## src/rtl/mgt_01_fp_round_unit_pkg.sv

```systemverilog
// rtl/mgt_01_fp_round_unit_pkg.sv - shared types and constants for the FP rounding stage
package mgt_01_fp_round_unit_pkg;

  typedef struct packed {
    logic        sign;
    logic [7:0]  exponent;
    logic [22:0] mantissa;
  } float_t;

  typedef enum logic [2:0] {
    RNE = 3'd0,
    RTZ = 3'd1,
    RDN = 3'd2,
    RUP = 3'd3,
    RMM = 3'd4
  } rnd_mode_t;

  typedef struct packed {
    logic nv;
    logic dz;
    logic of;
    logic uf;
    logic nx;
  } fflags_t;

  localparam logic [31:0] CANO_NAN   = 32'h7FC0_0000;
  localparam logic [31:0] P_INFTY    = 32'h7F80_0000;
  localparam logic [31:0] N_INFTY    = 32'hFF80_0000;
  localparam logic [30:0] MAX_FINITE = 31'h7F7F_FFFF;

  // Magnitude of a signed overflow result: infinity when rounding away, else max finite.
  function automatic logic [31:0] ovf_result(input logic sign, input logic to_inf);
    if (to_inf) begin
      return sign ? N_INFTY : P_INFTY;
    end
    return {sign, MAX_FINITE};
  endfunction

endpackage

```

## src/rtl/mgt_01_round_incr.sv

```systemverilog
// rtl/mgt_01_round_incr.sv - combinational increment decision for one rounding mode
module mgt_01_round_incr
  import mgt_01_fp_round_unit_pkg::*;
(
  input  logic       sign,
  input  logic       lsb,
  input  logic [2:0] grs,
  input  logic [2:0] mode,
  output logic       increment,
  output logic       inexact,
  output logic       bad_mode
);

  logic guard_bit;
  logic round_bit;
  logic sticky_bit;

  assign guard_bit  = grs[2];
  assign round_bit  = grs[1];
  assign sticky_bit = grs[0];

  // Decide whether the truncated mantissa must be bumped by one ulp; reserved modes fall back to RNE.
  always_comb begin
    increment = 1'b0;
    inexact   = guard_bit | round_bit | sticky_bit;
    bad_mode  = (mode > 3'd4);
    case (rnd_mode_t'(mode))
      RTZ:     increment = 1'b0;
      RDN:     increment = sign & inexact;
      RUP:     increment = ~sign & inexact;
      RMM:     increment = guard_bit;
      default: increment = guard_bit & (round_bit | sticky_bit | lsb);
    endcase
  end

endmodule

```

## src/rtl/mgt_01_fp_round_unit.sv

```systemverilog
// rtl/mgt_01_fp_round_unit.sv - two-stage IEEE-754 single rounding stage; optional MGT_FP_FFLAGS_ACC_EN flag accumulator
module mgt_01_fp_round_unit
  import mgt_01_fp_round_unit_pkg::*;
#(
  parameter logic [31:0] CANON_NAN_VAL = CANO_NAN
) (
  input  logic        clk_i,
  input  logic        rst_n_i,
  input  logic        clk_en_i,
  input  logic        valid_i,
  output logic        ready_o,
  input  logic [31:0] to_round_unit_i,
  input  logic [2:0]  round_bits_i,
  input  logic [2:0]  rounding_mode_i,
  input  logic        invalid_op_i,
  input  logic        overflow_i,
  input  logic        underflow_i,
`ifdef MGT_FP_FFLAGS_ACC_EN
  input  logic        fflags_clear_i,
  output logic [4:0]  fflags_o,
`endif
  output logic        valid_o,
  input  logic        ready_i,
  output logic [31:0] result_o,
  output logic        invalid_o,
  output logic        overflow_o,
  output logic        underflow_o,
  output logic        inexact_o
);

  // Pipeline control
  logic s1_valid;
  logic s2_valid;
  logic s1_advance;
  logic s2_load;

  // Stage 1 state
  float_t    s1_op;
  rnd_mode_t s1_mode;
  logic      s1_inc;
  logic      s1_inx;
  logic      s1_bad;
  logic      s1_inv;
  logic      s1_ovf;
  logic      s1_unf;

  // Stage 1 combinational decision
  logic in_inc;
  logic in_inx;
  logic in_bad;

  // Stage 2 combinational result
  logic [30:0] rnd_mag;
  logic        is_special;
  logic        is_nan;
  logic        ovf_hit;
  logic        to_inf;
  logic [31:0] nxt_result;
  logic        nxt_inexact;

  assign s1_advance = ~s2_valid | ready_i;
  assign ready_o    = clk_en_i & (~s1_valid | s1_advance);
  assign s2_load    = clk_en_i & s1_advance;
  assign valid_o    = s2_valid;

  mgt_01_round_incr u_round_incr (
    .sign      (to_round_unit_i[31]),
    .lsb       (to_round_unit_i[0]),
    .grs       (round_bits_i),
    .mode      (rounding_mode_i),
    .increment (in_inc),
    .inexact   (in_inx),
    .bad_mode  (in_bad)
  );

  // Stage 1: capture operand, effective mode, upstream flags and the increment decision.
  always_ff @(posedge clk_i or negedge rst_n_i) begin
    if (!rst_n_i) begin
      s1_valid <= 1'b0;
      s1_op    <= '0;
      s1_mode  <= RNE;
      s1_inc   <= 1'b0;
      s1_inx   <= 1'b0;
      s1_bad   <= 1'b0;
      s1_inv   <= 1'b0;
      s1_ovf   <= 1'b0;
      s1_unf   <= 1'b0;
    end else if (ready_o) begin
      s1_valid <= valid_i;
      if (valid_i) begin
        s1_op    <= to_round_unit_i;
        s1_mode  <= in_bad ? RNE : rnd_mode_t'(rounding_mode_i);
        s1_inc   <= in_inc;
        s1_inx   <= in_inx;
        s1_bad   <= in_bad;
        s1_inv   <= invalid_op_i;
        s1_ovf   <= overflow_i;
        s1_unf   <= underflow_i;
      end
    end
  end

  // The mantissa increment ripples into the exponent, which covers both mantissa carry-out and subnormal promotion.
  assign rnd_mag    = s1_op[30:0] + {30'd0, s1_inc};
  assign is_special = (s1_op.exponent == 8'hFF);
  assign is_nan     = is_special & (s1_op.mantissa != 23'd0);
  assign ovf_hit    = ~is_special & ((rnd_mag[30:23] == 8'hFF) | s1_ovf);

  // Stage 2 combinational: choose the final encoding and the inexact flag.
  always_comb begin
    to_inf      = 1'b0;
    nxt_result  = {s1_op.sign, rnd_mag};
    nxt_inexact = s1_inx;
    case (s1_mode)
      RTZ:     to_inf = 1'b0;
      RDN:     to_inf = s1_op.sign;
      RUP:     to_inf = ~s1_op.sign;
      default: to_inf = 1'b1;
    endcase
    if (is_special) begin
      nxt_result  = is_nan ? CANON_NAN_VAL : s1_op;
      nxt_inexact = 1'b0;
    end else if (ovf_hit) begin
      nxt_result  = ovf_result(s1_op.sign, to_inf);
      nxt_inexact = 1'b1;
    end
  end

  // Stage 2: output register; holds while the downstream stalls or the clock enable is low.
  always_ff @(posedge clk_i or negedge rst_n_i) begin
    if (!rst_n_i) begin
      s2_valid    <= 1'b0;
      result_o    <= '0;
      invalid_o   <= 1'b0;
      overflow_o  <= 1'b0;
      underflow_o <= 1'b0;
      inexact_o   <= 1'b0;
    end else if (s2_load) begin
      s2_valid <= s1_valid;
      if (s1_valid) begin
        result_o    <= nxt_result;
        invalid_o   <= s1_inv | s1_bad;
        overflow_o  <= ovf_hit;
        underflow_o <= s1_unf & nxt_inexact;
        inexact_o   <= nxt_inexact;
      end
    end
  end

`ifdef MGT_FP_FFLAGS_ACC_EN
  fflags_t acc_flags;

  // Sticky accumulation of flags on each beat taken downstream; clear wins over a same-cycle set.
  always_ff @(posedge clk_i or negedge rst_n_i) begin
    if (!rst_n_i) begin
      acc_flags <= '0;
    end else if (clk_en_i) begin
      if (fflags_clear_i) begin
        acc_flags <= '0;
      end else if (s2_valid & ready_i) begin
        acc_flags.nv <= acc_flags.nv | invalid_o;
        acc_flags.dz <= 1'b0;
        acc_flags.of <= acc_flags.of | overflow_o;
        acc_flags.uf <= acc_flags.uf | underflow_o;
        acc_flags.nx <= acc_flags.nx | inexact_o;
      end
    end
  end

  assign fflags_o = acc_flags;
`endif

endmodule

```

## config.mk

```make
export PLATFORM = ihp-sg13g2
export DESIGN_NAME = mgt_01_fp_round_unit
export DESIGN_NICKNAME = d
export VERILOG_FILES = /design/src/rtl/mgt_01_fp_round_unit_pkg.sv /design/src/rtl/mgt_01_round_incr.sv /design/src/rtl/mgt_01_fp_round_unit.sv
export SDC_FILE = /design/constraint.sdc
export NUM_CORES = 1
export LEC_CHECK = 0
export ABC_CLOCK_PERIOD_IN_PS = 3800
export BUFFER_PORTS_ARGS = -buffer_cell sg13g2_buf_2
export CAP_MARGIN = 0
export CORE_MARGIN = 20
export CORE_UTILIZATION = 59
export CTS_BUF_LIST = sg13g2_buf_8 sg13g2_buf_16
export DETAILED_ROUTE_END_ITERATION = 8
export HOLD_SLACK_MARGIN = 0.06
export PLACE_DENSITY = 0.87
export SYNTH_ARGS = -nofsm -noshare
export SYNTH_HDL_FRONTEND = slang
export SYNTH_SLANG_ARGS = --single-unit
```

## constraint.sdc

```tcl
create_clock -name clk_i -period 3.8 [get_ports clk_i]
set_input_delay 0.76 -clock clk_i [delete_from_list [all_inputs] [get_ports clk_i]]
set_output_delay 0.76 -clock clk_i [all_outputs]
set_load 0.03 [all_outputs]
```

==> flow_metrics.py, run 1 <==
metrics = {
    "setup_path": {
        "crit_fanout": 8,
        "critical_path_required_ns": 3.97,
        "max_stage_delay_ns": 0.36,
        "worstPathCellList": "nand4_1 -> nor4_2 -> and3_2 -> a21o_2 -> nand3_1 -> buf_1 -> buf_1 -> nand2_1",
        "cp-end-kind": "flip-flop",
        "worst_path_most_repeated_cell": "buf_1",
        "slowest_stage": "nor4_2",
        "critPathArrivalTime_ns": 2.24,
        "start_kind": "flip-flop",
        "worstSetupPathType": "reg -> reg",
    },
    "timing": {
        "finalHoldViolCount": 0,
        "fanout_violations": 1,
        "rsz0062_at_grt": "false",
        "relSlewSlack_pct": 84.7,
        "min_period_ns": 2.07,
        "finalSetupViolCount": 0,
        "setup_tns_ns": 0,
        "fin_skew_ns": 0.0143,
        "fin_crit_sh_pct": 54.4,
        "drv_slew": 0,
        "max_freq_mhz": 484,
        "worstMarginPinSlew_ns": 0.385,
    },
    "grt": {
        "grt_max_degree": 17,
        "grt_pass1_wl_mm": 19.9,
        "grt_pass1_vias": 3005,
        "globalRouteTotalUtil_pct": 8.26,
        "antenna_found_initial": 0,
        "overflow": 0,
    },
    "yosys": {
        "ys_warn_count": 1,
        "netlist_instances": 354,
        "synth_cell_types": 30,
        "synth_ff_type": "dfrbpq_1",
        "syn_avg_cell_area_um2": 19.4,
        "ys_seq_area_share_pct": 56.4,
        "synth_area_um2": 6860,
        "synth-seq-cells": 79,
        "synth.net_count": 400,
    },
    "status": {
        "violations": "fanout limit",
        "status": "complete, but fails checks",
    },
    "clock_tree": {
        "cts_sinks": 79,
        "htree_levels": 4,
        "post_cts_resized": 0,
        "cts_tree": "built",
        "path_clk_slew_ns": 0.03,
        "cts_buffers": 17,
        "ctsHoldBuffers": 0,
        "cts_buffer_depth": 2,
        "cts.root.buffer_cell": "buf_8",
        "postCtsSetupBuffers": 0,
        "insertion_delay_ns": 0.30,
    },
    "routing": {
        "vias": 2875,
        "drt_wl_total_mm": 12.9,
        "drtPass1Iterations": 4,
        "viasPerCell": 6.10,
        "drc_errors": 0,
        "wl_per_cell_um": 27.4,
        "ant_nets": 0,
        "drtIter0Drc": 216,
    },
    "floorplan": {
        "die_w_um": 148,
        "ioPinCount": 84,
        "taps": 0,
        "coreArea_um2": 11000,
        "die_h_um": 148,
        "start_util_pct": 62.5,
        "rows": 27,
        "die_area_um2": 21800,
    },
    "layout": {
        "multi_input_area_um2": 2730,
        "nFillCells": 420,
        "final_common_cell": "buf_2",
        "diodes": 0,
        "nets": 518,
        "drive_above_1_share_pct": 22.5,
        "syn_to_final_growth_pct": 23.0,
        "final_cell_mix": "buf_2, dfrbpq_1, nand2_1, mux2_1, buf_1",
        "final_util_pct": 76.9,
        "regArea_um2": 3870,
        "stdcell_area_um2": 8440,
    },
    "pwr": {
        "powerDensity_nw_per_um2": 347,
        "vdd_drop_max_v": 0.00323,
        "p_leak_nw": 233,
    },
    "job": {
        "cap_viol_max_count": 0,
    },
    "placement": {
        "hpwl_mm": 9.91,
        "gp_congestion": 0.541,
        "io_buffers": 83,
        "placed_area_um2": 7680,
    },
    "worst_hold_path": {
        "hold_path_class": "reg -> reg",
    },
}
==> layout make-up <==
class	instances	area share [%]
Clock inverter	1	0.0645
Multi-Input combinational cell	241	32.3
Clock buffer	17	8.88
Inverter	17	1.10
Sequential cell	79	45.9
Timing Repair Buffer	116	11.8
==> critical path: cells and delay by family, from the launching register on <==
| family | cells | cell delay (ns) |
|---|---|---|
| AO/OA/AOI/OAI | 1 | 0.14 |
| buffers and inverters | 2 | 0.37 |
| flip-flops | 1 | 0.26 |
| AND/OR/NAND/NOR | 5 | 1.17 |
==> state kept, by name, indices dropped and copies added, names as in the netlist <==
signal       flops
s1_inc           1
result_o        32
s1_bad           1
s1_inx           1
invalid_o        1
valid_o          1
s1_mode          3
s1_unf           1
inexact_o        1
underflow_o      1
s1_valid         1
s1_ovf           1
overflow_o       1
s1_op           32
s1_inv           1
==> power breakdown <==
group          total, W  switching (W)  internal (W)
Sequential      0.00152       0.000117       0.00141
Combinational  0.000515       0.000296      0.000219
Clock          0.000887       0.000258      0.000630
Total           0.00293       0.000671       0.00226
==> final timing paths <==
check | depth (start not counted) | from | slack (ns) | end
max | 8 | s1_op[3]$_DFFE_PN0P_ | 1.73 | result_o[7]$_DFFE_PN0P_
min | 2 | s1_bad$_DFFE_PN0P_ | 0.29 | s1_bad$_DFFE_PN0P_
max reg2reg | 8 | s1_op[3]$_DFFE_PN0P_ | 1.73 | result_o[7]$_DFFE_PN0P_
min reg2reg | 2 | s1_bad$_DFFE_PN0P_ | 0.29 | s1_bad$_DFFE_PN0P_
max in group asynchronous | 5 | rst_n_i | 2.17 | result_o[17]$_DFFE_PN0P_
min in group asynchronous | 1 | rst_n_i | 0.69 | s1_unf$_DFFE_PN0P_
==> stage by stage <==
step	power (W)	hold WS [ns]	instances	setup WS, ns
final	0.00293	0.286	471	1.73
after floorplan	0.00184	0.260	354	2.00
after global routing	0.00303	0.299	471	1.61
after detailed placement	0.00205	0.282	453	1.68
after global placement	0.00203	0.274	453	1.73
after CTS	0.00294	0.288	471	1.77
==> synthesized netlist by cell type, drive strengths merged, types with 6 or more instances <==
cell | n | area, µm²
dfrbpq | 79 | 3870
nand2 | 47 | 352
mux2 | 35 | 635
a22oi | 25 | 271
xnor2 | 24 | 348
o21ai | 20 | 181
buf | 17 | 171
inv | 17 | 92.5
nand3 | 17 | 154
nand4 | 12 | 131
nor3 | 10 | 90.7
nor2 | 9 | 65.3
xor2 | 9 | 131
nor4 | 6 | 76.2
==> per-layer routing <==
| layer | wire length (µm) | track usage (%) | vias up |
|---|---|---|---|
| Metal1 | - | - | 1535 |
| Metal2 | 7280 | 21.8 | 1291 |
| Metal3 | 5390 | 12.4 | 49 |
| Metal4 | 231 | 0 | 0 |
| Metal5 | 0 | 0 | - |
==> logic make-up (layout without fill, tap and decap cells) <==
| family | Yosys count | in the layout | synth area share [%] |
|---|---|---|---|
| simple gates | 120 | 120 | 15.6 |
| flops | 79 | 79 | 56.4 |
| compound gates | 53 | 53 | 7.92 |
| mux | 35 | 35 | 9.26 |
| buf+inv | 34 | 151 | 3.84 |
| xor+xnor | 33 | 33 | 6.99 |
(Power assumes the default switching activity.)
==> run 2, diff against run 1 <==
Settings changed: ABC_CLOCK_PERIOD_IN_PS 3800 to 2050, CORE_UTILIZATION 59 to 55, PLACE_DENSITY 0.87 to 0.82.
Clock period 3.8 ns to 2.05 ns, I/O delays scaled along.
==> run 2 against run 1 <==
Net effect: the run still ends with fanout limit unresolved; clock power up 85%; fmax increased by 10%; clock skew down 0.010 ns; non-clock buffer count rose by 3; via count grew 5.4%; critical endpoint is now result_o[8]$_DFFE_PN0P_; highest routed layer is now Metal5.
==> flow_metrics.py, run 2 (same netlist as run 1, synthesis figures left out) <==
metrics = {
    "status": {
        "status": "complete, but fails checks",
        "violations": "fanout limit",
    },
    "worst_hold_path": {
        "hold_path_class": "reg -> reg",
        "hp-start": "underflow_o$_DFFE_PN0P_",
    },
    "routing": {
        "drtPass1Iterations": 5,
        "ant_nets": 0,
        "viasPerCell": 6.39,
        "wl_metal2_mm": 7.58,
        "drtIter0Drc": 192,
        "vias": 3029,
        "drt_wl_total_mm": 13.9,
        "wl_per_cell_um": 29.2,
        "metal4WireLength_um": 527,
        "drc_errors": 0,
        "wl_metal3_mm": 5.69,
    },
    "pwr": {
        "vdd_drop_max_v": 0.00956,
        "powerDensity_nw_per_um2": 643,
        "p_leak_nw": 274,
        "power_w": 0.00544,
    },
    "grt": {
        "overflow": 0,
        "grt_pass1_wl_mm": 21.8,
        "grt_max_degree": 17,
        "antenna_found_initial": 0,
        "grt_pass1_vias": 3124,
        "globalRouteTotalUtil_pct": 8.35,
    },
    "floorplan": {
        "ioPinCount": 84,
        "die_area_um2": 23000,
        "coreArea_um2": 11800,
        "die_w_um": 152,
        "rows": 28,
        "die_h_um": 152,
        "taps": 0,
        "start_util_pct": 58.2,
    },
    "timing": {
        "fanout_violations": 1,
        "setup_tns_ns": 0,
        "min_period_ns": 1.87,
        "fin_crit_sh_pct": 91.4,
        "drv_slew": 0,
        "relSlewSlack_pct": 86.2,
        "finalSetupViolCount": 0,
        "fin_skew_ns": 0.00415,
        "worstMarginPinSlew_ns": 0.347,
        "rsz0062_at_grt": "false",
        "max_freq_mhz": 534,
        "finalHoldViolCount": 0,
    },
    "setup_path": {
        "critPathArrivalTime_ns": 2.04,
        "r2r_start": "s1_op[0]$_DFFE_PN0P_",
        "crit_fanout": 8,
        "max_stage_delay_ns": 0.29,
        "crit_buf_inv": 2,
        "worstPathCellList": "nand4_1 -> nor4_2 -> and3_2 -> a21o_2 -> nand3_1 -> buf_1 -> buf_2 -> nand2_1",
        "critical_path_required_ns": 2.22,
        "path_delay_family": "simple AND/OR/NAND/NOR gates",
        "r2r_slack_ns": 0.18,
        "crit_start": "s1_op[0]$_DFFE_PN0P_",
        "worstSetupPathType": "reg -> reg",
        "start_kind": "flip-flop",
        "slowest_stage": "nor4_2",
        "cp-end-kind": "flip-flop",
    },
    "placement": {
        "gp_congestion": 0.535,
        "place_inst": 456,
        "io_buffers": 83,
        "hpwl_mm": 10.8,
        "placed_area_um2": 7710,
    },
    "clock_tree": {
        "cts_sinks": 79,
        "cts_buffer_depth": 2,
        "cts_tree": "built",
        "ctsHoldBuffers": 0,
        "path_clk_slew_ns": 0.03,
        "post_cts_resized": 0,
        "insertion_delay_ns": 0.29,
        "htree_levels": 4,
        "postCtsSetupBuffers": 0,
        "cts.root.buffer_cell": "buf_8",
        "cts_buffers": 17,
    },
    "layout": {
        "final_util_pct": 71.8,
        "stdcell_area_um2": 8470,
        "largestRegisters": "result_o: 32 flops, s1_op: 32 flops, s1_mode: 3 flops",
        "layoutNonFillerInstCount": 474,
        "nFillCells": 509,
        "nets": 521,
        "drive_above_1_share_pct": 23.4,
        "final_common_cell": "buf_2",
        "diodes": 0,
        "syn_to_final_growth_pct": 23.4,
        "final_cell_mix": "buf_2, dfrbpq_1, nand2_1, mux2_1, buf_1",
    },
    "job": {
        "cap_viol_max_count": 0,
    },
}
==> run 2: cell types whose count changed in the layout (fill, tap and decap cells not counted), sizes merged <==
| cell | change |
|---|---|
| buf | +3 |
==> run 2: routing by layer <==
metal   global-route usage [%]  part of all wire (%)  vias up
Metal1                       -                     -     1549
Metal2                    22.4                    55     1377
Metal3                    12.3                    41       94
Metal4                       0                   3.8        9
Metal5                       0                  0.46        -
==> run 2: layout make-up <==
type,count,area [µm²],area share (%)
flip-flops and latches,79,3870,45.7
repair buffers,119,1020,12.1
inverters,17,92.5,1.09
clock buffers,17,749,8.85
multi-input cells,241,2730,32.2
clock inverters,1,5.44,0.0643
==> run 2: power by group <==
part,switching (W),internal (W),total (W)
clock,0.000473,0.00117,0.00164
combinational,0.000553,0.000407,0.000960
sequential,0.000230,0.00261,0.00284
total,0.00126,0.00418,0.00544
==> run 2: final timing paths <==
path | cells after the start | end
max | 8 | result_o[8]$_DFFE_PN0P_
min | 2 | underflow_o$_DFFE_PN0P_
max reg2reg | 8 | result_o[8]$_DFFE_PN0P_
min reg2reg | 2 | underflow_o$_DFFE_PN0P_
max in group asynchronous | 4 | result_o[10]$_DFFE_PN0P_
min in group asynchronous | 2 | s1_op[5]$_DFFE_PN0P_
==> run 2: metrics by stage <==
stage | setup WS [ns] | hold WS [ns]
finish | 0.177 | 0.292
detailed placement | 0.215 | 0.284
global route | 0.00996 | 0.285
global placement | 0.308 | 0.272
CTS | 0.173 | 0.290
floorplan | 0.602 | 0.260
==> run 2: worst reg2reg max path: cells and delay by family, from the launching register on <==
family,cells,stage delay (ns)
and+or+nand+nor,5,1.01
buffers and inverters,2,0.34
DFF,1,0.26
AOI/OAI and AO/OA,1,0.14
==> run 3, diff against run 2 <==
Settings changed: CAP_MARGIN 0 to 10, CORE_ASPECT_RATIO from default to 1.25, HOLD_SLACK_MARGIN 0.06 to 0.1.
==> run 3 against run 2 <==
Net effect: the flow still finishes with violations (fanout limit); register-to-register slack improved by 0.05 ns; clock skew is 0.0021 ns higher; worst hold slack worse by 0.0092 ns; first-iteration DRC count is 11% lower; utilization decreased by 1.4 points; sequential share of layout area hardly changed; critical endpoint is now result_o[10]$_DFFE_PN0P_.
==> flow_metrics.py, run 3 (same netlist as run 1, synthesis figures left out) <==
metrics = {
    "floorplan": {
        "taps": 0,
        "die_area_um2": 23100,
        "die_w_um": 140,
        "ioPinCount": 84,
        "die_h_um": 165,
        "start_util_pct": 57.1,
        "rows": 32,
        "coreArea_um2": 12000,
    },
    "grt": {
        "grt_max_degree": 17,
        "overflow": 0,
        "globalRouteTotalUtil_pct": 8.17,
        "antenna_found_initial": 0,
        "grt_pass1_wl_mm": 20.7,
        "grt_pass1_vias": 3022,
    },
    "pwr": {
        "p_clk_share_pct": 30.2,
        "power_switching_w": 0.00125,
        "vdd_drop_max_v": 0.00413,
        "powerDensity_nw_per_um2": 643,
        "p_leak_nw": 289,
        "p_comb_share_pct": 17.7,
        "switching_share_pct": 23.0,
        "p_seq_share_pct": 52.1,
        "internal-power_w": 0.00418,
    },
    "setup_path": {
        "worstPathCellList": "nand4_1 -> nor4_2 -> and3_2 -> a21o_2 -> nand3_1 -> buf_2 -> nand2_1",
        "worstSetupPathType": "reg -> reg",
        "start_kind": "flip-flop",
        "crit_start": "s1_op[4]$_DFFE_PN0P_",
        "critical_path_required_ns": 2.22,
        "r2r_start": "s1_op[4]$_DFFE_PN0P_",
        "max_stage_delay_ns": 0.31,
        "crit_fanout": 8,
        "slowest_stage": "nand3_1",
        "cp-end-kind": "flip-flop",
        "critPathArrivalTime_ns": 1.99,
    },
    "routing": {
        "drtIter0Drc": 171,
        "ant_nets": 0,
        "vias": 2925,
        "drtPass1Iterations": 4,
        "drc_errors": 0,
        "drt_wl_total_mm": 13.3,
        "viasPerCell": 6.18,
        "wl_per_cell_um": 28.1,
    },
    "timing": {
        "fin_skew_ns": 0.00628,
        "fanout_violations": 1,
        "fin_crit_sh_pct": 89.2,
        "setup_tns_ns": 0,
        "finalSetupViolCount": 0,
        "min_period_ns": 1.83,
        "finalHoldViolCount": 0,
        "drv_slew": 0,
        "worstMarginPinSlew_ns": 0.360,
        "rsz0062_at_grt": "false",
        "max_freq_mhz": 547,
        "relSlewSlack_pct": 85.6,
    },
    "layout": {
        "nets": 520,
        "diodes": 0,
        "largestRegisters": "result_o: 32 flops, s1_op: 32 flops, s1_mode: 3 flops",
        "final_common_cell": "buf_2",
        "final_cell_mix": "buf_2, dfrbpq_1, nand2_1, mux2_1, buf_1",
        "syn_to_final_growth_pct": 23.3,
        "nFillCells": 534,
        "stdcell_area_um2": 8460,
        "final_util_pct": 70.4,
        "drive_above_1_share_pct": 23.5,
    },
    "worst_hold_path": {
        "hold_path_class": "reg -> reg",
        "hp-start": "s1_mode[1]$_DFFE_PN0P_",
    },
    "clock_tree": {
        "cts_buffer_depth": 2,
        "cts_tree": "built",
        "cts_buffers": 17,
        "cts.root.buffer_cell": "buf_8",
        "htree_levels": 4,
        "cts_sinks": 79,
        "insertion_delay_ns": 0.29,
        "ctsHoldBuffers": 0,
        "path_clk_slew_ns": 0.03,
        "postCtsSetupBuffers": 0,
        "post_cts_resized": 0,
    },
    "status": {
        "status": "complete, but fails checks",
        "violations": "fanout limit",
    },
    "placement": {
        "hpwl_mm": 10.6,
        "gp_congestion": 0.532,
        "placed_area_um2": 7700,
        "io_buffers": 83,
    },
    "job": {
        "cap_viol_max_count": 0,
    },
}
==> run 3: layout make-up <==
class,instances,area (µm²),area share [%]
clock buffer,17,749,8.86
multi-input combinational,241,2730,32.2
sequential,79,3870,45.8
clock inverter,1,5.44,0.0644
inverter,17,92.5,1.09
timing repair buffer,118,1020,12.0
==> run 3: worst max-delay path: cells and delay by family, from the launching register on <==
| family | cells | cell delay (ns) |
|---|---|---|
| DFF | 1 | 0.24 |
| AOI/OAI and AO/OA | 1 | 0.13 |
| and+or+nand+nor | 5 | 1.13 |
| buffers and inverters | 1 | 0.21 |
==> run 3: layer usage <==
layer	wire length (µm)	GRT usage (%)
Metal2	7920	23.5
Metal3	5150	11.0
Metal4	218	0
Metal5	0	0
==> run 3: power by group through the flow <==
stage	clock [W]	sequential, W	combinational [W]
after floorplan	0	0.00303	0.000374
after global placement	0	0.00284	0.000942
after detailed placement	0	0.00285	0.000969
after CTS	0.00166	0.00283	0.000976
after global routing	0.00171	0.00287	0.00104
final	0.00164	0.00283	0.000963
==> run 3: path summary, 6_finish.rpt <==
| path | to | slack [ns] | depth (start not counted) |
|---|---|---|---|
| setup / recovery | result_o[10]$_DFFE_PN0P_ | 0.22 | 7 |
| hold / removal | s1_mode[1]$_DFFE_PN0P_ | 0.28 | 2 |
| setup reg to reg | result_o[10]$_DFFE_PN0P_ | 0.22 | 7 |
| hold reg to reg | s1_mode[1]$_DFFE_PN0P_ | 0.28 | 2 |
| max in group asynchronous | s1_op[19]$_DFFE_PN0P_ | 1.16 | 4 |
| min in group asynchronous | result_o[21]$_DFFE_PN0P_ | 0.49 | 2 |
==> run 3: through the flow <==
step / hold slack (ns) / worst slack (ns) / cells / power, W
2_1_floorplan: 0.260 / 0.602 / 354 / 0.00340
3_3_place_gp: 0.272 / 0.300 / 455 / 0.00378
3_5_place_dp: 0.274 / 0.249 / 455 / 0.00382
4_1_cts: 0.281 / 0.224 / 473 / 0.00547
5_1_grt: 0.290 / 0.111 / 473 / 0.00562
6_report: 0.283 / 0.222 / 473 / 0.00543
